This design was run with modified .lib files in place of the original ASAP7 PDK's. Gate delays, capacitances and power were changed (see the excerpt below), so these are not the results of the original ASAP7. The PDK's .lef, .gds and wire RC files are unchanged.

## src/rtl/llc_bus_responder.sv

```systemverilog
`timescale 1ns/1ps
// llc_bus_responder
// Shared-bus responder behind the LLC bus-operation interface. It accepts one
// bus operation at a time, broadcasts it as a snoop to the peer caches,
// combines their results, waits for a peer writeback on HITM, models memory
// latency, and returns the combined snoop result with a one-cycle pulse.
//
// Ports:
//   clk, rst_n            clock, asynchronous active-low reset
//   req_valid/req_ready   LLC request handshake (ready only while idle)
//   req_op, req_addr      bus op (1 READ, 2 WRITE, 3 INVALIDATE, 4 RWIM), address
//   snp_valid/op/addr     snoop broadcast to peers (op/addr are the latched request)
//   snp_ack, snp_result   per-peer ack strobe and 2-bit result (00 HIT, 01 HITM, 10 NOHIT)
//   wb_valid              HITM peer writeback complete
//   rsp_valid, rsp_snoop  one-cycle response pulse and combined snoop result
//   timeout_err           one-cycle pulse after a snoop or writeback timeout
module llc_bus_responder #(
  parameter int ADDR_BITS     = 32,
  parameter int PEERS         = 3,
  parameter int SNOOP_TIMEOUT = 15,
  parameter int MEM_LATENCY   = 4
) (
  input  logic                 clk,
  input  logic                 rst_n,
  input  logic                 req_valid,
  output logic                 req_ready,
  input  logic [2:0]           req_op,
  input  logic [ADDR_BITS-1:0] req_addr,
  output logic                 snp_valid,
  output logic [2:0]           snp_op,
  output logic [ADDR_BITS-1:0] snp_addr,
  input  logic [PEERS-1:0]     snp_ack,
  input  logic [2*PEERS-1:0]   snp_result,
  input  logic                 wb_valid,
  output logic                 rsp_valid,
  output logic [1:0]           rsp_snoop,
  output logic                 timeout_err
);

  localparam int MAX_LIMIT = (SNOOP_TIMEOUT > MEM_LATENCY) ? SNOOP_TIMEOUT : MEM_LATENCY;
  localparam int CW        = $clog2(MAX_LIMIT + 1);
  localparam logic [CW-1:0] SNP_LAST = CW'(SNOOP_TIMEOUT - 1);
  localparam logic [CW-1:0] MEM_LAST = CW'(MEM_LATENCY - 1);
  localparam logic [CW-1:0] CNT_ONE  = CW'(1);

  localparam logic [2:0] OP_READ  = 3'd1;
  localparam logic [2:0] OP_WRITE = 3'd2;
  localparam logic [2:0] OP_INV   = 3'd3;
  localparam logic [2:0] OP_RWIM  = 3'd4;

  localparam logic [1:0] RES_HIT   = 2'b00;
  localparam logic [1:0] RES_HITM  = 2'b01;
  localparam logic [1:0] RES_NOHIT = 2'b10;

  typedef enum logic [2:0] {
    IDLE    = 3'd0,
    SNOOP   = 3'd1,
    WB_WAIT = 3'd2,
    MEM     = 3'd3,
    RESP    = 3'd4
  } state_t;

  state_t           state_r;
  logic [2:0]       op_r;
  logic [PEERS-1:0] mask_r;
  logic             hitm_r;
  logic             hit_r;
  logic [CW-1:0]    cnt_r;

  logic [PEERS-1:0] new_ack_s;
  logic [PEERS-1:0] mask_nxt_s;
  logic             hitm_nxt_s;
  logic             hit_nxt_s;
  logic             all_acked_s;
  logic             snp_last_s;
  logic [1:0]       code_s;

  // Any HITM dominates, then any HIT, otherwise NOHIT.
  function automatic logic [1:0] combine(input logic hitm, input logic hit);
    if (hitm) begin
      return RES_HITM;
    end else if (hit) begin
      return RES_HIT;
    end else begin
      return RES_NOHIT;
    end
  endfunction

  // Snoop accumulation for this cycle: only first-time acks contribute, and
  // code 11 falls through as NOHIT because it sets neither flag.
  always_comb begin
    new_ack_s  = snp_ack & ~mask_r;
    mask_nxt_s = mask_r | snp_ack;
    hitm_nxt_s = hitm_r;
    hit_nxt_s  = hit_r;
    code_s     = 2'b00;
    for (int i = 0; i < PEERS; i++) begin
      code_s     = snp_result[2*i +: 2];
      hitm_nxt_s = hitm_nxt_s | (new_ack_s[i] & (code_s == RES_HITM));
      hit_nxt_s  = hit_nxt_s  | (new_ack_s[i] & (code_s == RES_HIT));
    end
    all_acked_s = &mask_nxt_s;
    snp_last_s  = (cnt_r == SNP_LAST);
  end

  // Main FSM with registered outputs; the counter is shared between
  // SNOOP, WB_WAIT and MEM and cleared on entry to each.
  always_ff @(posedge clk or negedge rst_n) begin
    if (!rst_n) begin
      state_r     <= IDLE;
      op_r        <= 3'd0;
      mask_r      <= '0;
      hitm_r      <= 1'b0;
      hit_r       <= 1'b0;
      cnt_r       <= '0;
      req_ready   <= 1'b1;
      snp_valid   <= 1'b0;
      snp_op      <= 3'd0;
      snp_addr    <= '0;
      rsp_valid   <= 1'b0;
      rsp_snoop   <= RES_NOHIT;
      timeout_err <= 1'b0;
    end else begin
      rsp_valid   <= 1'b0;
      timeout_err <= 1'b0;
      case (state_r)
        IDLE: begin
          if (req_valid) begin
            op_r      <= req_op;
            snp_op    <= req_op;
            snp_addr  <= req_addr;
            mask_r    <= '0;
            cnt_r     <= '0;
            hitm_r    <= 1'b0;
            hit_r     <= 1'b0;
            req_ready <= 1'b0;
            case (req_op)
              OP_READ, OP_INV, OP_RWIM: begin
                state_r   <= SNOOP;
                snp_valid <= 1'b1;
              end
              OP_WRITE: begin
                state_r <= MEM;
              end
              default: begin
                state_r   <= RESP;
                rsp_valid <= 1'b1;
                rsp_snoop <= RES_NOHIT;
              end
            endcase
          end
        end
        SNOOP: begin
          mask_r <= mask_nxt_s;
          hitm_r <= hitm_nxt_s;
          hit_r  <= hit_nxt_s;
          if (all_acked_s || snp_last_s) begin
            snp_valid   <= 1'b0;
            timeout_err <= ~all_acked_s;
            cnt_r       <= '0;
            if (hitm_nxt_s) begin
              state_r <= WB_WAIT;
            end else if (op_r == OP_INV) begin
              state_r   <= RESP;
              rsp_valid <= 1'b1;
              rsp_snoop <= combine(hitm_nxt_s, hit_nxt_s);
            end else begin
              state_r <= MEM;
            end
          end else begin
            cnt_r <= cnt_r + CNT_ONE;
          end
        end
        WB_WAIT: begin
          if (wb_valid || snp_last_s) begin
            timeout_err <= ~wb_valid;
            cnt_r       <= '0;
            if (op_r == OP_INV) begin
              state_r   <= RESP;
              rsp_valid <= 1'b1;
              rsp_snoop <= combine(hitm_r, hit_r);
            end else begin
              state_r <= MEM;
            end
          end else begin
            cnt_r <= cnt_r + CNT_ONE;
          end
        end
        MEM: begin
          if (cnt_r == MEM_LAST) begin
            state_r   <= RESP;
            rsp_valid <= 1'b1;
            rsp_snoop <= combine(hitm_r, hit_r);
          end else begin
            cnt_r <= cnt_r + CNT_ONE;
          end
        end
        RESP: begin
          state_r   <= IDLE;
          req_ready <= 1'b1;
        end
        default: begin
          state_r   <= IDLE;
          req_ready <= 1'b1;
          snp_valid <= 1'b0;
        end
      endcase
    end
  end

endmodule

```

## config.mk

```make
export PLATFORM = asap7
export DESIGN_NAME = llc_bus_responder
export DESIGN_NICKNAME = d
export VERILOG_FILES = /design/src/rtl/llc_bus_responder.sv
export SDC_FILE = /design/constraint.sdc
export NUM_CORES = 1
export LEC_CHECK = 0
export BC_NLDM_LIB_FILES = /design/modified/asap7sc7p5t_AO_RVT_FF_nldm_211120.lib /design/modified/asap7sc7p5t_INVBUF_RVT_FF_nldm_220122.lib /design/modified/asap7sc7p5t_OA_RVT_FF_nldm_211120.lib /design/modified/asap7sc7p5t_SIMPLE_RVT_FF_nldm_211120.lib /design/modified/asap7sc7p5t_SEQ_RVT_FF_nldm_220123.lib
export BUFFER_PORTS_ARGS = -buffer_cell BUFx2_ASAP7_75t_R
export CAP_MARGIN = 20
export CELL_PAD_IN_SITES_DETAIL_PLACEMENT = 0
export CELL_PAD_IN_SITES_GLOBAL_PLACEMENT = 2
export CORE_MARGIN = 1.5
export CORE_UTILIZATION = 36
export CORNER = BC
export DETAILED_ROUTE_END_ITERATION = 8
export GPL_ROUTABILITY_DRIVEN = 0
export PLACE_DENSITY_LB_ADDON = 0.05
export RECOVER_POWER = 25
export SLEW_MARGIN = 20
export SYNTH_ARGS = -nofsm -noshare
export SYNTH_HDL_FRONTEND = slang
export SYNTH_SLANG_ARGS = --single-unit
```

## constraint.sdc

```tcl
# times in ps, capacitances in fF
create_clock -name clk -period 310 [get_ports clk]
set_input_delay 62 -clock clk [delete_from_list [all_inputs] [get_ports clk]]
set_output_delay 62 -clock clk [all_outputs]
set_load 5 [all_outputs]
```

## asap7_excerpts/config.mk

```make
# Excerpt of asap7/config.mk
# A value set with ?= is a default, which the design's own settings replace.
export DONT_USE_CELLS          = *x1p*_ASAP7* *xp*_ASAP7*
export DONT_USE_CELLS          += SDF* ICG*
export IO_PLACER_H             ?= M4
export IO_PLACER_V             ?= M5
export PLACE_DENSITY ?= 0.60
export MIN_ROUTING_LAYER       ?= M2
export MIN_CLK_ROUTING_LAYER   ?= M4
export MAX_ROUTING_LAYER       ?= M7
```

## asap7_excerpts/tech.lef

```lef
# Excerpt of asap7/lef/asap7_tech_1x_201209.lef
LAYER M1
  TYPE ROUTING ;
  DIRECTION VERTICAL ;
  PITCH 0.036 ;
  WIDTH 0.018 ;
END M1
LAYER M2
  TYPE ROUTING ;
  DIRECTION HORIZONTAL ;
  WIDTH 0.018 ;
  PITCH 0.045 0.036 ;
END M2
LAYER M3
  TYPE ROUTING ;
  DIRECTION VERTICAL ;
  PITCH 0.036 ;
  WIDTH 0.018 ;
END M3
LAYER M4
  TYPE ROUTING ;
  DIRECTION HORIZONTAL ;
  PITCH 0.048 ;
  WIDTH 0.024 ;
END M4
LAYER M5
  TYPE ROUTING ;
  DIRECTION VERTICAL ;
  PITCH 0.048 ;
  WIDTH 0.024 ;
END M5
LAYER M6
  TYPE ROUTING ;
  DIRECTION HORIZONTAL ;
  PITCH 0.064 ;
  WIDTH 0.032 ;
END M6
LAYER M7
  TYPE ROUTING ;
  DIRECTION VERTICAL ;
  PITCH 0.064 ;
  WIDTH 0.032 ;
  TYPE ROUTING ;
  DIRECTION VERTICAL ;
END M7
# Excerpt of asap7/lef/asap7sc7p5t_28_R_1x_220121a.lef
SITE asap7sc7p5t
  CLASS CORE ;
  SIZE 0.054 BY 0.270 ;
END asap7sc7p5t
```

## asap7_excerpts/setRC.tcl

```tcl
# Excerpt of asap7/setRC.tcl
# kohm/um and fF/um, for estimates until the routed wires are extracted.
set_layer_rc -layer M2 -resistance 4.62311E-02 -capacitance 1.84542E-01
set_layer_rc -layer M3 -resistance 3.63251E-02 -capacitance 1.53955E-01
set_layer_rc -layer M4 -resistance 2.03083E-02 -capacitance 1.89434E-01
set_layer_rc -layer M5 -resistance 1.93005E-02 -capacitance 1.71593E-01
set_layer_rc -layer M6 -resistance 1.18619E-02 -capacitance 1.76146E-01
set_layer_rc -layer M7 -resistance 1.25311E-02 -capacitance 1.47030E-01
set_wire_rc -signal -resistance 3.23151E-02 -capacitance 1.73323E-01
set_wire_rc -clock -resistance 5.13971E-02 -capacitance 1.44549E-01
```

## asap7_excerpts/modified/cells.lib

```liberty
/* modified .lib (not the original values) */
/* Excerpt of the modified library that the flow read. It holds, for a selection of cell families,
   the type with the most total area after synthesis (run 1). It also covers part of the worst setup
   path after layout (run 1). Delay tables are given for some arcs of that path, cut to the rows and
   columns near its slews and loads. Where several tables fit an arc's edges, the slowest sets its
   delay; tables that set no delay on this path are left out. Further tables are examples, with
   their first few index points only. Units and nominal conditions, the same in each file, are given
   once. Other cells, attributes and tables are omitted. */
/* /design/modified/asap7sc7p5t_AO_RVT_FF_nldm_211120.lib (modified) */
library (asap7sc7p5t_AO_RVT_FF_nldm_211120) {
  delay_model : table_lookup;
  capacitive_load_unit (1,ff);
  leakage_power_unit : "1pW";
  time_unit : "1ps";
  voltage_unit : "1V";
  input_threshold_pct_fall : 50;
  input_threshold_pct_rise : 50;
  nom_voltage : 0.77;
  output_threshold_pct_fall : 50;
  output_threshold_pct_rise : 50;
  slew_lower_threshold_pct_fall : 10;
  slew_lower_threshold_pct_rise : 10;
  slew_upper_threshold_pct_fall : 90;
  slew_upper_threshold_pct_rise : 90;
  lu_table_template (delay_template_7x7_x1) {
    variable_1 : input_net_transition;
    variable_2 : total_output_net_capacitance;
  }
  power_lut_template (power_template_7x7_x1) {
    variable_1 : input_transition_time;
    variable_2 : total_output_net_capacitance;
  }
  cell (AO21x1_ASAP7_75t_R) {
    area : 0.08748;
    leakage_power () {
      value : 109.9;
    }
    pin (Y) {
      direction : output;
      function : "(A1 * A2) + (B)";
      timing () {
        related_pin : "B";
        timing_sense : positive_unate;
        timing_type : combinational;
        when : "(!A1 * A2)";
        cell_rise (delay_template_7x7_x1) {
          index_1 ("5, 10, 20");
          index_2 ("0.72, 1.44, 2.88");
          values ( \
            "5.68865, 6.86274, 9.01758", \
            "6.50749, 7.66612, 9.82773", \
            "7.67432, 8.85693, 11.0401" \
          );
        }
      }
      internal_power () {
        related_pin : "B";
        when : "(!A1 * !A2)";
        rise_power (power_template_7x7_x1) {
          index_1 ("5, 10, 20");
          index_2 ("0.72, 1.44, 2.88");
          values ( \
            "0.142002, 0.148682, 0.154476", \
            "0.135183, 0.140681, 0.146677", \
            "0.131191, 0.136174, 0.142507" \
          );
        }
      }
    }
    pin (A1) {
      direction : input;
      capacitance : 0.440206;
    }
    pin (A2) {
      direction : input;
      capacitance : 0.450263;
    }
    pin (B) {
      direction : input;
      capacitance : 0.450469;
    }
  }
}
/* /design/modified/asap7sc7p5t_INVBUF_RVT_FF_nldm_220122.lib (modified) */
library (asap7sc7p5t_INVBUF_RVT_FF_nldm_211120) {
  lu_table_template (delay_template_7x7_x1) {
    variable_1 : input_net_transition;
    variable_2 : total_output_net_capacitance;
  }
  cell (BUFx2_ASAP7_75t_R) {
    area : 0.0729;
    leakage_power () {
      value : 71.3225;
    }
    pin (Y) {
      direction : output;
      function : "A";
    }
    pin (A) {
      direction : input;
      capacitance : 0.496256;
    }
  }
  cell (BUFx3_ASAP7_75t_R) {
    area : 0.08748;
    pin (Y) {
      direction : output;
      function : "A";
      timing () {
        related_pin : "A";
        timing_sense : positive_unate;
        timing_type : combinational;
        cell_fall (delay_template_7x7_x1) {
          index_1 ("5, 10");
          index_2 ("11.52, 23.04, 46.08");
          values ( \
            "19.5958, 27.9459, 44.411", \
            "21.0772, 29.4399, 45.9124" \
          );
        }
      }
    }
    pin (A) {
      direction : input;
      capacitance : 0.596421;
    }
  }
  cell (INVx1_ASAP7_75t_R) {
    area : 0.04374;
    leakage_power () {
      value : 51.2074;
    }
    pin (Y) {
      direction : output;
      function : "!A";
      timing () {
        related_pin : "A";
        timing_sense : negative_unate;
        timing_type : combinational;
        cell_rise (delay_template_7x7_x1) {
          index_1 ("5, 10");
          index_2 ("0.72, 1.44");
          values ( \
            "3.86104, 5.32916", \
            "4.9598, 6.57931" \
          );
        }
      }
    }
    pin (A) {
      direction : input;
      capacitance : 0.60167;
    }
  }
}
/* /design/modified/asap7sc7p5t_OA_RVT_FF_nldm_211120.lib (modified) */
library (asap7sc7p5t_OA_RVT_FF_nldm_211120) {
  lu_table_template (delay_template_7x7_x1) {
    variable_1 : input_net_transition;
    variable_2 : total_output_net_capacitance;
  }
  cell (OA211x2_ASAP7_75t_R) {
    area : 0.11664;
    pin (Y) {
      direction : output;
      function : "(A1 * B * C) + (A2 * B * C)";
      timing () {
        related_pin : "C";
        timing_sense : positive_unate;
        timing_type : combinational;
        when : "(A1 * !A2 * B)";
        cell_rise (delay_template_7x7_x1) {
          index_1 ("5, 10");
          index_2 ("1.44, 2.88, 5.76");
          values ( \
            "11.7064, 13.3776, 16.149", \
            "12.1598, 13.8307, 16.602" \
          );
        }
      }
    }
    pin (A1) {
      direction : input;
      capacitance : 0.551989;
    }
    pin (A2) {
      direction : input;
      capacitance : 0.581827;
    }
    pin (B) {
      direction : input;
      capacitance : 0.445757;
    }
    pin (C) {
      direction : input;
      capacitance : 0.456206;
    }
  }
  cell (OA21x2_ASAP7_75t_R) {
    area : 0.10206;
    leakage_power () {
      value : 170.486;
    }
    pin (Y) {
      direction : output;
      function : "(A1 * B) + (A2 * B)";
    }
    pin (A1) {
      direction : input;
      capacitance : 0.630724;
    }
    pin (A2) {
      direction : input;
      capacitance : 0.66146;
    }
    pin (B) {
      direction : input;
      capacitance : 0.649047;
    }
  }
}
/* /design/modified/asap7sc7p5t_SIMPLE_RVT_FF_nldm_211120.lib (modified) */
library (asap7sc7p5t_SIMPLE_RVT_FF_nldm_250407) {
  lu_table_template (delay_template_7x7) {
    variable_1 : input_net_transition;
    variable_2 : total_output_net_capacitance;
  }
  power_lut_template (power_template_7x7) {
    variable_1 : input_transition_time;
    variable_2 : total_output_net_capacitance;
  }
  cell (AND3x1_ASAP7_75t_R) {
    area : 0.08748;
    cell_leakage_power : 67.0616;
    leakage_power () {
      value : 67.0616;
    }
    pin (Y) {
      direction : output;
      function : "(A * B * C)";
      timing () {
        related_pin : "C";
        timing_sense : positive_unate;
        timing_type : combinational;
        cell_fall (delay_template_7x7) {
          index_1 ("20, 40, 80");
          index_2 ("0.72, 1.44, 2.88");
          values ( \
            "12.7797, 14.3663, 17.2219", \
            "16.0073, 17.6514, 20.5546", \
            "20.4225, 22.1688, 25.1383" \
          );
        }
      }
      internal_power () {
        related_pin : "C";
        rise_power (power_template_7x7) {
          index_1 ("5, 10, 20");
          index_2 ("0.72, 1.44, 2.88");
          values ( \
            "0.485247, 0.498425, 0.514327", \
            "0.470939, 0.483975, 0.499926", \
            "0.457664, 0.466191, 0.480401" \
          );
        }
      }
    }
    pin (A) {
      direction : input;
      capacitance : 0.470392;
    }
    pin (B) {
      direction : input;
      capacitance : 0.440962;
    }
    pin (C) {
      direction : input;
      capacitance : 0.4647;
    }
  }
  cell (NAND2x1_ASAP7_75t_R) {
    area : 0.08748;
    cell_leakage_power : 77.4042;
    leakage_power () {
      value : 77.4042;
    }
    pin (Y) {
      direction : output;
      function : "(!A) + (!B)";
      timing () {
        related_pin : "B";
        timing_sense : negative_unate;
        timing_type : combinational;
        cell_rise (delay_template_7x7) {
          index_1 ("40, 80, 160");
          index_2 ("11.52, 23.04, 46.08");
          values ( \
            "30.2419, 49.6715, 88.3936", \
            "39.084, 58.7108, 97.447", \
            "52.6579, 76.455, 115.505" \
          );
        }
      }
    }
    pin (A) {
      direction : input;
      capacitance : 0.873974;
    }
    pin (B) {
      direction : input;
      capacitance : 0.875246;
    }
  }
  cell (NOR2x1_ASAP7_75t_R) {
    area : 0.08748;
    cell_leakage_power : 55.0475;
    leakage_power () {
      value : 55.0475;
    }
    pin (Y) {
      direction : output;
      function : "(!A * !B)";
      timing () {
        related_pin : "A";
        timing_sense : negative_unate;
        timing_type : combinational;
        cell_rise (delay_template_7x7) {
          index_1 ("5, 10, 20");
          index_2 ("0.72, 1.44");
          values ( \
            "5.83477, 7.45926", \
            "6.88282, 8.55916", \
            "8.23304, 10.2317" \
          );
        }
      }
    }
    pin (A) {
      direction : input;
      capacitance : 0.882446;
    }
    pin (B) {
      direction : input;
      capacitance : 0.894394;
    }
  }
  cell (OR2x2_ASAP7_75t_R) {
    area : 0.08748;
    pin (Y) {
      direction : output;
      function : "(A) + (B)";
      timing () {
        related_pin : "A";
        timing_sense : positive_unate;
        timing_type : combinational;
        cell_rise (delay_template_7x7) {
          index_1 ("40, 80");
          index_2 ("1.44, 2.88, 5.76");
          values ( \
            "17.7472, 19.5918, 22.8297", \
            "22.128, 24.0708, 27.347" \
          );
        }
      }
    }
    pin (A) {
      direction : input;
      capacitance : 0.407624;
    }
    pin (B) {
      direction : input;
      capacitance : 0.40615;
    }
  }
  cell (OR4x1_ASAP7_75t_R) {
    area : 0.10206;
    cell_leakage_power : 111.313;
    leakage_power () {
      value : 111.313;
    }
    pin (Y) {
      direction : output;
      function : "(A) + (B) + (C) + (D)";
    }
    pin (A) {
      direction : input;
      capacitance : 0.46642;
    }
    pin (B) {
      direction : input;
      capacitance : 0.435688;
    }
    pin (C) {
      direction : input;
      capacitance : 0.434757;
    }
    pin (D) {
      direction : input;
      capacitance : 0.447615;
    }
  }
  cell (TIEHIx1_ASAP7_75t_R) {
    area : 0.04374;
    cell_leakage_power : 1.4097;
    leakage_power () {
      value : 1.4097;
    }
    pin (H) {
      direction : output;
      function : "1";
    }
  }
  cell (XNOR2x1_ASAP7_75t_R) {
    area : 0.17496;
    cell_leakage_power : 147.466;
    leakage_power () {
      value : 147.466;
    }
    pin (Y) {
      direction : output;
      function : "(A * B) + (!A * !B)";
      timing () {
        related_pin : "A";
        timing_sense : non_unate;
        timing_type : combinational;
        cell_rise (delay_template_7x7) {
          index_1 ("5, 10, 20");
          index_2 ("0.72, 1.44, 2.88");
          values ( \
            "6.82033, 8.64274, 12.1447", \
            "8.26303, 10.0511, 13.5502", \
            "10.541, 12.7576, 16.4966" \
          );
        }
      }
    }
    pin (A) {
      direction : input;
      capacitance : 1.78209;
    }
    pin (B) {
      direction : input;
      capacitance : 1.80119;
    }
  }
}
/* /design/modified/asap7sc7p5t_SEQ_RVT_FF_nldm_220123.lib (modified) */
library (asap7sc7p5t_SEQ_RVT_FF_nldm_220123) {
  lu_table_template (delay_template_7x7) {
    variable_1 : input_net_transition;
    variable_2 : total_output_net_capacitance;
  }
  power_lut_template (passive_power_template_7x1) {
    variable_1 : input_transition_time;
  }
  cell (DFFASRHQNx1_ASAP7_75t_R) {
    area : 0.37908;
    leakage_power () {
      value : 163.977;
    }
    pin (QN) {
      direction : output;
      function : "IQN";
      timing () {
        related_pin : "CLK";
        timing_sense : non_unate;
        timing_type : rising_edge;
        cell_fall (delay_template_7x7) {
          index_1 ("20, 40");
          index_2 ("5.76, 11.52");
          values ( \
            "59.5154, 74.7373", \
            "63.5779, 78.8091" \
          );
        }
      }
    }
    pin (CLK) {
      direction : input;
      capacitance : 0.39749;
      internal_power () {
        when : "(!D * !RESETN * !SETN * !QN)";
        rise_power (passive_power_template_7x1) {
          index_1 ("5, 10, 20");
          values ( \
            "0.32781, 0.323067, 0.318473" \
          );
        }
      }
    }
    pin (D) {
      direction : input;
      capacitance : 0.492509;
    }
    pin (RESETN) {
      direction : input;
      capacitance : 0.634298;
    }
    pin (SETN) {
      direction : input;
      capacitance : 0.919923;
    }
    ff (IQN,IQNN) {
      clear : "!SETN";
      clocked_on : "CLK";
      next_state : "!D";
      preset : "!RESETN";
    }
  }
}
```

(results with the modified .lib)
* The excerpt's cells in the synthesized netlist (run 1)
** Instances and area
- DFFASRHQNx1 :: number 53, total area 20.091 µm²
- AO21x1 :: number 50, total area 4.374 µm²
- AND3x1 :: number 44, total area 3.849 µm²
- INVx1 :: number 62, total area 2.712 µm²
- OR4x1 :: number 8, total area 0.816 µm²
- NAND2x1 :: number 9, total area 0.787 µm²
- BUFx2 :: number 8, total area 0.583 µm²
- OA21x2 :: number 5, total area 0.510 µm²
- NOR2x1 :: number 5, total area 0.437 µm²
- OR2x2 :: number 5, total area 0.437 µm²
- BUFx3 :: number 4, total area 0.350 µm²
- OA211x2 :: number 2, total area 0.233 µm²
- XNOR2x1 :: number 1, total area 0.175 µm²
- TIEHIx1 :: number 1, total area 0.044 µm²
- other types (18) :: number 36, total area 4.141 µm²
- total :: number 293, total area 39.541 µm²

* Cell delays on the worst setup path of the routed design (run 1)
Loads are pin plus wire capacitance. Wire resistance can move a delay away from a plain table lookup.
** Start of the path
- Kind :: flip-flop to flip-flop
- Launch clock arrival :: 37.0 ps
** Arcs
- DFFASRHQNx1 :: arc CLK->QN, edge in and out rise->fall, input wire delay 0.0 ps, input transition 28.8 ps, fanout 10, load 7.21 fF, cell delay 64.6 ps
- AND3x1 :: arc C->Y, edge in and out fall->fall, input wire delay 1.1 ps, input transition 48.7 ps, fanout 1, load 0.63 fF, cell delay 16.8 ps
- BUFx3 :: arc A->Y, edge in and out fall->fall, input wire delay 0.0 ps, input transition 5.4 ps, fanout 38, load 25.01 fF, cell delay 26.3 ps
- NAND2x1 :: arc B->Y, edge in and out fall->rise, input wire delay 5.6 ps, input transition 48.1 ps, fanout 24, load 15.22 fF, cell delay 37.0 ps
- OR2x2 :: arc A->Y, edge in and out rise->rise, input wire delay 2.6 ps, input transition 69.0 ps, fanout 1, load 0.52 fF, cell delay 19.7 ps
- OA211x2 :: arc C->Y, edge in and out rise->rise, input wire delay 0.0 ps, input transition 5.5 ps, fanout 4, load 3.71 fF, cell delay 14.1 ps
- AND3x1 :: arc C->Y, edge in and out rise->rise, input wire delay 0.3 ps, input transition 10.1 ps, fanout 1, load 0.51 fF, cell delay 13.6 ps
- AO21x1 :: arc B->Y, edge in and out rise->rise, input wire delay 0.0 ps, input transition 6.4 ps, fanout 1, load 0.56 fF, cell delay 5.6 ps
** End of the path
- Arrival :: 244.5 ps
- Data required time :: 339.0 ps
- Slack :: 94.6 ps

(results with the modified .lib)
==> run_results.csv, run 1 <==
group,metric,value,unit
timing,rsz0062_at_grt,"false",
layout,nets,476,
worst_setup_path,cp-start-kind,"flip-flop",
pwr,p_leak,0.02426,uW
pwr,p_seq_share,33.3,%
place,placed_cell_area,49.34,um2
grt,grt_use_total,6.198,%
logic_synthesis,synth_area_per_cell,0.1350,um2
worst_hold_path,hp-class,"in2async",
pwr,p_int,856.4,uW
pwr,powerDensity,27320,nW/um2
clock_network,cts_buffer_depth,2,
floorplanning,dieWidth,13.48,um
layout,design_area,50.17,um2
worst_setup_path,crit_family,"simple AND/OR/NAND/NOR gates",
timing,fmax,4642,MHz
routing,drt_iter0_markers,56,
routing,drt-vias-per-instance,5.956,
grt,overflow,0,
floorplanning,die_area,181.7,um2
run_status,status,"finished clean",
timing,hold_viol,0,
clock_network,cts_tree,"built",
place,dpl_worst_slack,96.77,ps
pwr,p_clk_share,11.0,%
clock_network,cts_buffers,5,
place,dp.cells,497,
routing,routed_wl,907,um
grt,grt_start_max_net_pins,39,
timing,setup_viol,0,
worst_setup_path,critPathSlowestCell,"DFFASRHQNx1",
logic_synthesis,synth-seq-area-share,50.81,%
clock_network,cts-hold-fix-buffers,0,
worst_setup_path,crit_top_cell,"AND3x1",
floorplanning,initial_core_util,36.98,%
routing,vias,3008,
logic_synthesis,ys_warn_count,1,
pwr,switching_power,514.2,uW
worst_setup_path,cp_num_buf_inv,1,
worst_setup_path,critPathKind,"reg2reg",
timing,finalCritPeriodShare,69.49,%
pwr,max-vdd-ir-drop,7.054,mV
grt,grt_pass1_wl,1451,um
worst_setup_path,cp-end-kind,"flip-flop",
layout,fill_cells,605,
grt,grt_pass1_vias,2867,
worst_setup_path,crit_chain,"AND3x1, BUFx3, NAND2x1, OR2x2, OA211x2, AND3x1, AO21x1",
clock_network,h-tree-depth,2,
logic_synthesis,synth_area,39.54,um2
layout,layout.cells.non_filler,505,
timing,tns,0,ps
logic_synthesis,synthCells,293,
routing,avgRoutedWirePerCell,1.796,um
clock_network,clock_sinks,53,
worst_setup_path,worstRegToRegCells,7,
run,max_cap_violations,0,
layout,diodes,0,
pwr,combPwrFrac,55.7,%
clock_network,cts_resized,0,
floorplanning,pin_count,89,
routing,dr.pass1.iters,4,
timing,relSlewSlack,72.84,%
timing,fin_worst_skew,3.462,ps
floorplanning,coreArea,106.9,um2
worst_setup_path,crit_cells,7,
timing,slew_viol_final,0,
floorplanning,die_height,13.48,um
timing,finalCriticalPeriod,215.4,ps
floorplanning,num_rows,38,
place,portBuffers,88,
clock_network,cts-root-buf,"BUFx2",
layout,drive_gt1_share,29.84,%
worst_setup_path,crit_fanout,38,
worst_setup_path,required,339,ps
logic_synthesis,ys_seq_elements,53,
pwr,swShare,37.52,%
layout,synthToLayoutAreaGrowth,26.88,%
logic_synthesis,synth_cell_types,32,
routing,drc,0,
clock_network,clock_latency,38,ps
worst_setup_path,cp_data_arrival_time,244,ps
clock_network,clkTransAtPathRegs,30,ps
place,dp_hpwl,686.2,um
timing,setup_ws,94.58,ps
worst_setup_path,max_stage_delay,65,ps
routing,postRouteAntennaNets,0,
timing,worst_slew_pin_slew,86.93,ps
clock_network,postCtsSetupBuffers,0,
-- flip-flops by register name (all words and copies together), names as in the netlist --
| signal | cells |
|---|---|
| cnt_r | 4 |
| hit_r | 1 |
| hitm_r | 1 |
| mask_r | 3 |
| op_r | 3 |
| req_ready | 1 |
| rsp_snoop | 2 |
| rsp_valid | 1 |
| snp_addr | 32 |
| snp_valid | 1 |
| state_r | 3 |
| timeout_err | 1 |
-- cells in the final DEF, fill, tap and decap left out, types with 2 or more instances in the layout --
cell and instances:
NAND2x1 9, OA211x2 2, OR3x1 3, AOI21x1 2
AND3x1 44, NOR2x1 5, AND2x2 7, INVx1 62
OR4x1 8, BUFx3 2, INVx2 2, BUFx2 94
DFFASRHQNx1 53, OA21x2 5, TIEHIx1 53, AO21x1 50
OR2x2 5, AND4x1 6, OAI21x1 3
-- cell type report --
| class | instances | area (um2) | area share, % |
|---|---|---|---|
| Clock buffer | 6 | 0.6853 | 1.366 |
| Clock inverter | 2 | 0.1604 | 0.3197 |
| Inverter | 63 | 2.770 | 5.522 |
| Multi-Input combinational cell | 161 | 15.27 | 30.43 |
| Sequential cell | 53 | 20.09 | 40.05 |
| Tap cell | 76 | 2.216 | 4.417 |
| Tie cell | 53 | 2.318 | 4.621 |
| Timing Repair Buffer | 91 | 6.663 | 13.28 |
-- cell usage after synthesis (all sizes together) --
| cell type | count | share of area [%] |
|---|---|---|
| AO222 | 1 | 0.44 |
| AND2 | 8 | 1.9 |
| NOR2 | 5 | 1.1 |
| AND3 | 45 | 10 |
| OR4 | 8 | 2.1 |
| OR5 | 1 | 0.29 |
| OAI21 | 3 | 0.88 |
| OA211 | 2 | 0.59 |
| XNOR2 | 2 | 0.85 |
| BUF | 15 | 3.5 |
| NAND2 | 10 | 2.4 |
| AOI21 | 2 | 0.59 |
| AO22 | 1 | 0.33 |
| AND4 | 7 | 1.8 |
| TIEHI | 1 | 0.11 |
| AO21 | 51 | 11 |
| OR2 | 6 | 1.4 |
| DFFASRHQN | 53 | 51 |
| OR3 | 3 | 0.66 |
| INV | 63 | 7.0 |
| OA21 | 5 | 1.3 |
| AO221 | 1 | 0.41 |
-- logic make-up (layout without fill, tap and decap cells) --
| family | after synthesis | after routing | synth area share, % |
|---|---|---|---|
| compound gates | 66 | 66 | 15.86 |
| flops | 53 | 53 | 50.81 |
| xor+xnor | 2 | 2 | 0.8481 |
| simple gates | 93 | 93 | 21.90 |
| buf+inv | 78 | 162 | 10.47 |
| other cells | 1 | 53 | 0.1106 |
-- metal layers --
metal | wire length (um) | part of all wire (%) | track usage (%) | up-vias
M7 | 0 | 0 | 0 | -
M2 | 360 | 40 | 13.84 | 1614
M3 | 406 | 45 | 11.52 | 172
M6 | 0 | 0 | 0 | 0
M5 | 48 | 5.3 | 2.403 | 0
M1 | - | - | - | 1170
M4 | 91 | 10 | 2.842 | 52
-- final timing paths --
| path | end | slack, ps | from |
|---|---|---|---|
| max in group asynchronous | snp_addr[16]$_DFFE_PN0P_ | 215 | rst_n |
| hold / removal | snp_addr[21]$_DFFE_PN0P_ | 23 | rst_n |
| min in group clk | snp_addr[10]$_DFFE_PN0P_ | 33 | req_addr[10] |
| hold reg to reg | req_ready$_DFFE_PN1P_ | 35 | req_ready$_DFFE_PN1P_ |
| setup / recovery | rsp_snoop[0]$_DFFE_PN0P_ | 95 | state_r[2]$_DFFE_PN0P_ |
| setup reg to reg | rsp_snoop[0]$_DFFE_PN0P_ | 95 | state_r[2]$_DFFE_PN0P_ |
-- stage by stage --
| step | total power, uW | util, % | hold slack, ps |
|---|---|---|---|
| finish | 1371 | 46.92 | 22.81 |
| global route | 1426 | 46.92 | 21.05 |
| CTS | 1381 | 46.93 | 23.80 |
| detailed placement | 1234 | 46.14 | 34.03 |
| global placement | 1234 | 46.14 | 33.89 |
| floorplan | 1067 | - | 31.05 |
-- power by group through the flow --
| stage | Sequential, uW | Combinational, uW | Clock [uW] |
|---|---|---|---|
| finish | 457 | 763 | 150 |
| global route | 465 | 802 | 160 |
| CTS | 458 | 771 | 153 |
| detailed placement | 466 | 768 | 0 |
| global placement | 464 | 769 | 0 |
| floorplan | 450 | 617 | 0 |
-- worst reg2reg max path: stages, from the launching register on --
cell and delay (ps):
DFFASRHQNx1 65, AND3x1 18, BUFx3 26, NAND2x1 43
OR2x2 22, OA211x2 14, AND3x1 14, AO21x1 6
Power figures use the tool's default switching activity.
==> run 2: changes to the inputs <==
Settings changed: CORE_UTILIZATION 36 to 30.
Clock period 310 ps to 180 ps, I/O delays scaled along.
(results with the modified .lib)
==> run_results.csv, run 2 (synthesis results as in run 1) <==
group,metric,value,unit
run_status,status,"finished clean",
worst_setup_path,cp-end-kind,"flip-flop",
timing,relSlewSlack,76.50,%
worst_setup_path,crit_fanout,38,
layout,regMostFlops,"snp_addr",
routing,vias,3068,
layout,largest_register_ffs,32,
worst_setup_path,r2r_setup_slack,24,ps
layout,synthToLayoutAreaGrowth,28.32,%
layout,diodes,0,
grt,overflow,0,
routing,drc,0,
timing,fmax,6411,MHz
routing,postRouteAntennaNets,0,
worst_setup_path,critPathSlowestCell,"DFFASRHQNx1",
timing,hold_viol,0,
worst_setup_path,r2r_start,"state_r[2]$_DFFE_PN0P_",
grt,grt_use_total,5.746,%
routing,drt-vias-per-instance,5.934,
place,dp_hpwl,726.7,um
floorplanning,pin_count,89,
grt,grt_start_max_net_pins,39,
clock_network,postCtsSetupBuffers,0,
place,portBuffers,88,
routing,drt_iter0_markers,75,
timing,fin_worst_skew,2.346,ps
clock_network,cts_resized,0,
timing,rsz0062_at_grt,"false",
worst_setup_path,startpoint,"state_r[2]$_DFFE_PN0P_",
worst_setup_path,worstRegToRegCells,5,
floorplanning,dieWidth,14.48,um
worst_setup_path,setup.worst_path.end,"snp_addr[3]$_DFFE_PN0P_",
clock_network,clock_sinks,53,
grt,grt_pass1_wl,1515,um
routing,dr.pass1.iters,3,
layout,final_cell_mix,"BUFx2 (90), INVx1 (62), DFFASRHQNx1 (53), TIEHIx1 (53), AO21x1 (50)",
floorplanning,num_rows,42,
pwr,powerDensity,47080,nW/um2
pwr,max-vdd-ir-drop,10.43,mV
floorplanning,die_height,14.48,um
grt,grt_pass1_vias,2958,
worst_setup_path,max_stage_delay,58,ps
layout,nets,480,
worst_setup_path,required,208,ps
worst_hold_path,hp-class,"in2async",
worst_setup_path,critPathKind,"reg2reg",
layout,utilization,39.08,%
clock_network,cts_buffer_depth,2,
worst_setup_path,timing.rr.end,"snp_addr[3]$_DFFE_PN0P_",
timing,finalCritPeriodShare,86.65,%
clock_network,cts_tree,"built",
clock_network,h-tree-depth,2,
layout,reg_top3,"snp_addr: 32 flops, cnt_r: 4 flops",
pwr,p_leak,0.02448,uW
routing,avgRoutedWirePerCell,1.884,um
clock_network,cts_buffers,5,
clock_network,clock_latency,40,ps
worst_setup_path,cp_data_arrival_time,184,ps
timing,tns,0,ps
floorplanning,coreArea,129.8,um2
timing,finalCriticalPeriod,156.0,ps
floorplanning,initial_core_util,30.46,%
layout,final_common_cell,"BUFx2",
timing,worst_slew_pin_slew,75.20,ps
timing,slew_viol_final,0,
clock_network,cts-root-buf,"BUFx4",
timing,setup_viol,0,
clock_network,clkTransAtPathRegs,18,ps
routing,routed_wl,974,um
clock_network,cts-hold-fix-buffers,0,
worst_setup_path,cp-start-kind,"flip-flop",
run,max_cap_violations,0,
worst_setup_path,crit_chain,"AND3x1, NAND2x1, BUFx3, OR2x2, OA21x2",
timing,hold_slack,0.3580,ps
floorplanning,die_area,209.7,um2
layout,drive_gt1_share,30.48,%
## run 2: cell types whose count changed in the layout (fill, tap and decap cells not counted)
cell	before	now
BUFx16f	1	0
BUFx2	94	90
BUFx3	2	6
BUFx4	0	5
BUFx8	0	1
INVx2	2	1
INVx3	0	1
INVx5	1	0
## run 2: worst min path at each step
stage,startpoint,endpoint,slack (ps),depth (start not counted)
detailed placement,req_ready$_DFFE_PN1P_,req_ready$_DFFE_PN1P_,33,1
CTS,rst_n,snp_addr[28]$_DFFE_PN0P_,3,1
finish,rst_n,snp_addr[28]$_DFFE_PN0P_,0.4,1
global route,rst_n,snp_addr[28]$_DFFE_PN0P_,0.3,1
floorplan,rst_n,req_ready$_DFFE_PN1P_,11,0
global placement,req_ready$_DFFE_PN1P_,req_ready$_DFFE_PN1P_,33,1
## run 2: power breakdown
group	internal, uW	switching, uW
combinational	678	659
sequential	688	102
clock	139	122
## run 2: critical path, delay by kind of cell, from the launching register on
kind | cells | cell delay, ps
flip-flops | 1 | 58
AND/OR/NAND/NOR | 3 | 43
buffers and inverters | 1 | 29
AO/OA/AOI/OAI | 1 | 9
## run 2: stage by stage
| step | worst slack (ps) | total power (uW) | std cells | area, um2 |
|---|---|---|---|---|
| floorplan | 31.25 | 1837 | 345 | 41.82 |
| global placement | 25.73 | 2157 | 509 | 49.98 |
| detailed placement | 25.88 | 2156 | 509 | 49.98 |
| CTS | 23.43 | 2417 | 517 | 50.81 |
| global route | 16.76 | 2491 | 517 | 50.74 |
| finish | 24.03 | 2389 | 517 | 50.74 |
## run 2: area by class of cell
cell class | instances | area [um2]
fill | 733 | 79.08
sequential | 53 | 20.09
multi-input combinational | 161 | 15.27
timing repair buffer | 95 | 7.013
inverter | 63 | 2.770
tap | 84 | 2.449
tie | 53 | 2.318
clock buffer | 7 | 0.7582
clock inverter | 1 | 0.07290
## run 2: layer usage
layer  routed length (um)  global-route usage [%]  vias up
M1                      -                       -     1178
M2                    385                   12.08     1667
M3                    450                   10.82      166
M4                     79                   2.648       57
M5                     59                   2.787        0
M6                      0                       0        0
M7                      0                       0        -
==> run 3: changes to the inputs <==
Settings changed: PLACE_DENSITY_LB_ADDON 0.05 to 0.1, TNS_END_PERCENT set to 30.
(results with the modified .lib)
==> run_results.csv, run 3 (synthesis results as in run 1) <==
group,metric,value,unit
clock_network,cts_buffers,5,
timing,fin_worst_skew,1.797,ps
routing,routed_wl,962,um
worst_setup_path,r2r_start,"state_r[1]$_DFFE_PN0P_",
pwr,p_leak,0.02447,uW
grt,grt_start_max_net_pins,39,
routing,postRouteAntennaNets,0,
layout,reg_top3,"snp_addr: 32 flops, cnt_r: 4 flops",
floorplanning,coreArea,129.8,um2
timing,finalCritPeriodShare,85.21,%
layout,nets,481,
worst_setup_path,worstRegToRegCells,5,
layout,drive_gt1_share,30.48,%
floorplanning,dieWidth,14.48,um
run,max_cap_violations,0,
routing,m4_length,92,um
layout,regMostFlops,"snp_addr",
timing,relSlewSlack,82.74,%
routing,drt_iter0_markers,53,
pwr,p_seq_share,33.1,%
clock_network,cts_buffer_depth,2,
worst_setup_path,max_stage_delay,58,ps
layout,final_common_cell,"BUFx2",
worst_setup_path,r2r_setup_slack,27,ps
worst_setup_path,cp-end-kind,"flip-flop",
routing,drt-vias-per-instance,5.965,
floorplanning,die_height,14.48,um
worst_setup_path,crit_fanout,38,
pwr,p_clk_share,10.6,%
timing,tns,0,ps
routing,drc,0,
routing,routed.top_layer,"M5",
worst_setup_path,critPathSlowestCell,"DFFASRHQNx1",
timing,setup_ws,26.62,ps
pwr,p_int,1502,uW
routing,vias,3084,
timing,hold_viol,0,
routing,wl_m2,383,um
grt,grt_pass1_wl,1500,um
timing,fmax,6520,MHz
layout,largest_register_ffs,32,
floorplanning,num_rows,42,
clock_network,cts-hold-fix-buffers,1,
worst_setup_path,cp-start-kind,"flip-flop",
place,dpl_worst_slack,28.28,ps
timing,rsz0062_at_grt,"false",
grt,overflow,0,
layout,layout.cells.non_filler,517,
clock_network,cts_resized,0,
worst_setup_path,cp_data_arrival_time,180,ps
worst_setup_path,setup.worst_path.end,"snp_addr[3]$_DFFE_PN0P_",
clock_network,h-tree-depth,2,
pwr,powerDensity,46820,nW/um2
timing,finalCriticalPeriod,153.4,ps
routing,m3_length,433,um
routing,dr.pass1.iters,3,
layout,final_cell_mix,"BUFx2 (92), INVx1 (62), DFFASRHQNx1 (53), TIEHIx1 (53), AO21x1 (50)",
pwr,combPwrFrac,56.3,%
pwr,max-vdd-ir-drop,8.764,mV
grt,grt_pass1_vias,3040,
layout,diodes,0,
timing,worst_slew_pin_slew,55.23,ps
place,portBuffers,88,
pwr,switching_power,876.0,uW
place,dp_hpwl,713.1,um
timing,slew_viol_final,0,
grt,grt_use_total,5.662,%
run_status,status,"finished clean",
clock_network,cts-root-buf,"BUFx4",
floorplanning,pin_count,89,
place,dp.cells,509,
clock_network,clock_latency,39,ps
worst_setup_path,timing.rr.end,"snp_addr[3]$_DFFE_PN0P_",
floorplanning,initial_core_util,30.46,%
clock_network,clkTransAtPathRegs,18,ps
worst_setup_path,startpoint,"state_r[1]$_DFFE_PN0P_",
worst_setup_path,required,207,ps
worst_setup_path,critPathKind,"reg2reg",
floorplanning,die_area,209.7,um2
routing,avgRoutedWirePerCell,1.861,um
worst_hold_path,hp-class,"in2reg",
layout,synthToLayoutAreaGrowth,28.43,%
layout,utilization,39.12,%
timing,setup_viol,0,
clock_network,cts_tree,"built",
clock_network,postCtsSetupBuffers,0,
worst_setup_path,crit_chain,"AND3x1, NAND2x1, BUFx3, OR2x2, OA21x2",
clock_network,clock_sinks,53,
pwr,swShare,36.84,%
## run 3: cell types whose count changed in the layout (fill, tap and decap cells not counted)
cell,previous run,this run
BUFx6f,0,1
BUFx3,6,4
INVx3,1,0
BUFx2,90,92
## run 3: layer usage
metal	GRT usage, %	vias up
M1	-	1178
M2	11.74	1676
M3	10.60	176
M4	3.061	54
M5	2.553	0
M6	0	0
M7	0	-
## run 3: worst min path at each step
stage	startpoint	end	slack (ps)	cells after the start
5_1_grt	req_addr[15]	snp_addr[15]$_DFFE_PN0P_	4	3
3_3_place_gp	req_ready$_DFFE_PN1P_	req_ready$_DFFE_PN1P_	33	1
2_1_floorplan	rst_n	req_ready$_DFFE_PN1P_	11	0
6_report	req_addr[14]	snp_addr[14]$_DFFE_PN0P_	6	3
4_1_cts	req_addr[14]	snp_addr[14]$_DFFE_PN0P_	6	3
3_5_place_dp	req_ready$_DFFE_PN1P_	req_ready$_DFFE_PN1P_	33	1
## run 3: final cells by class
type                            count  area (um2)
Inverter                           63       2.770
Tie cell                           53       2.318
Clock buffer                        7      0.7582
Sequential cell                    53       20.09
Multi-Input combinational cell    161       15.27
Timing Repair Buffer               96       7.130
Fill cell                         716       79.04
Tap cell                           84       2.449
## run 3: worst max-delay path: cells and delay by family (launching register included)
kind / cells / cell delay [ps]
AND/OR/NAND/NOR: 3 / 41
AO/OA/AOI/OAI: 1 / 9
flip-flops: 1 / 58
buffers and inverters: 1 / 29
## run 3: per-stage QoR
step | total power (uW) | hold WS (ps) | instance area (um2)
3_5_place_dp | 2150 | 33.45 | 49.98
6_report | 2378 | 5.644 | 50.78
4_1_cts | 2402 | 5.514 | 50.81
5_1_grt | 2473 | 3.970 | 50.78
2_1_floorplan | 1837 | 10.72 | 41.82
3_3_place_gp | 2152 | 33.06 | 49.98
## run 3: power groups by stage
stage               registers, uW  clock network (uW)  logic (uW)
finish                        788                 251        1340
global route                  800                 270        1400
CTS                           788                 258        1360
detailed placement            799                   0        1350
global placement              800                   0        1350
floorplan                     776                   0        1060
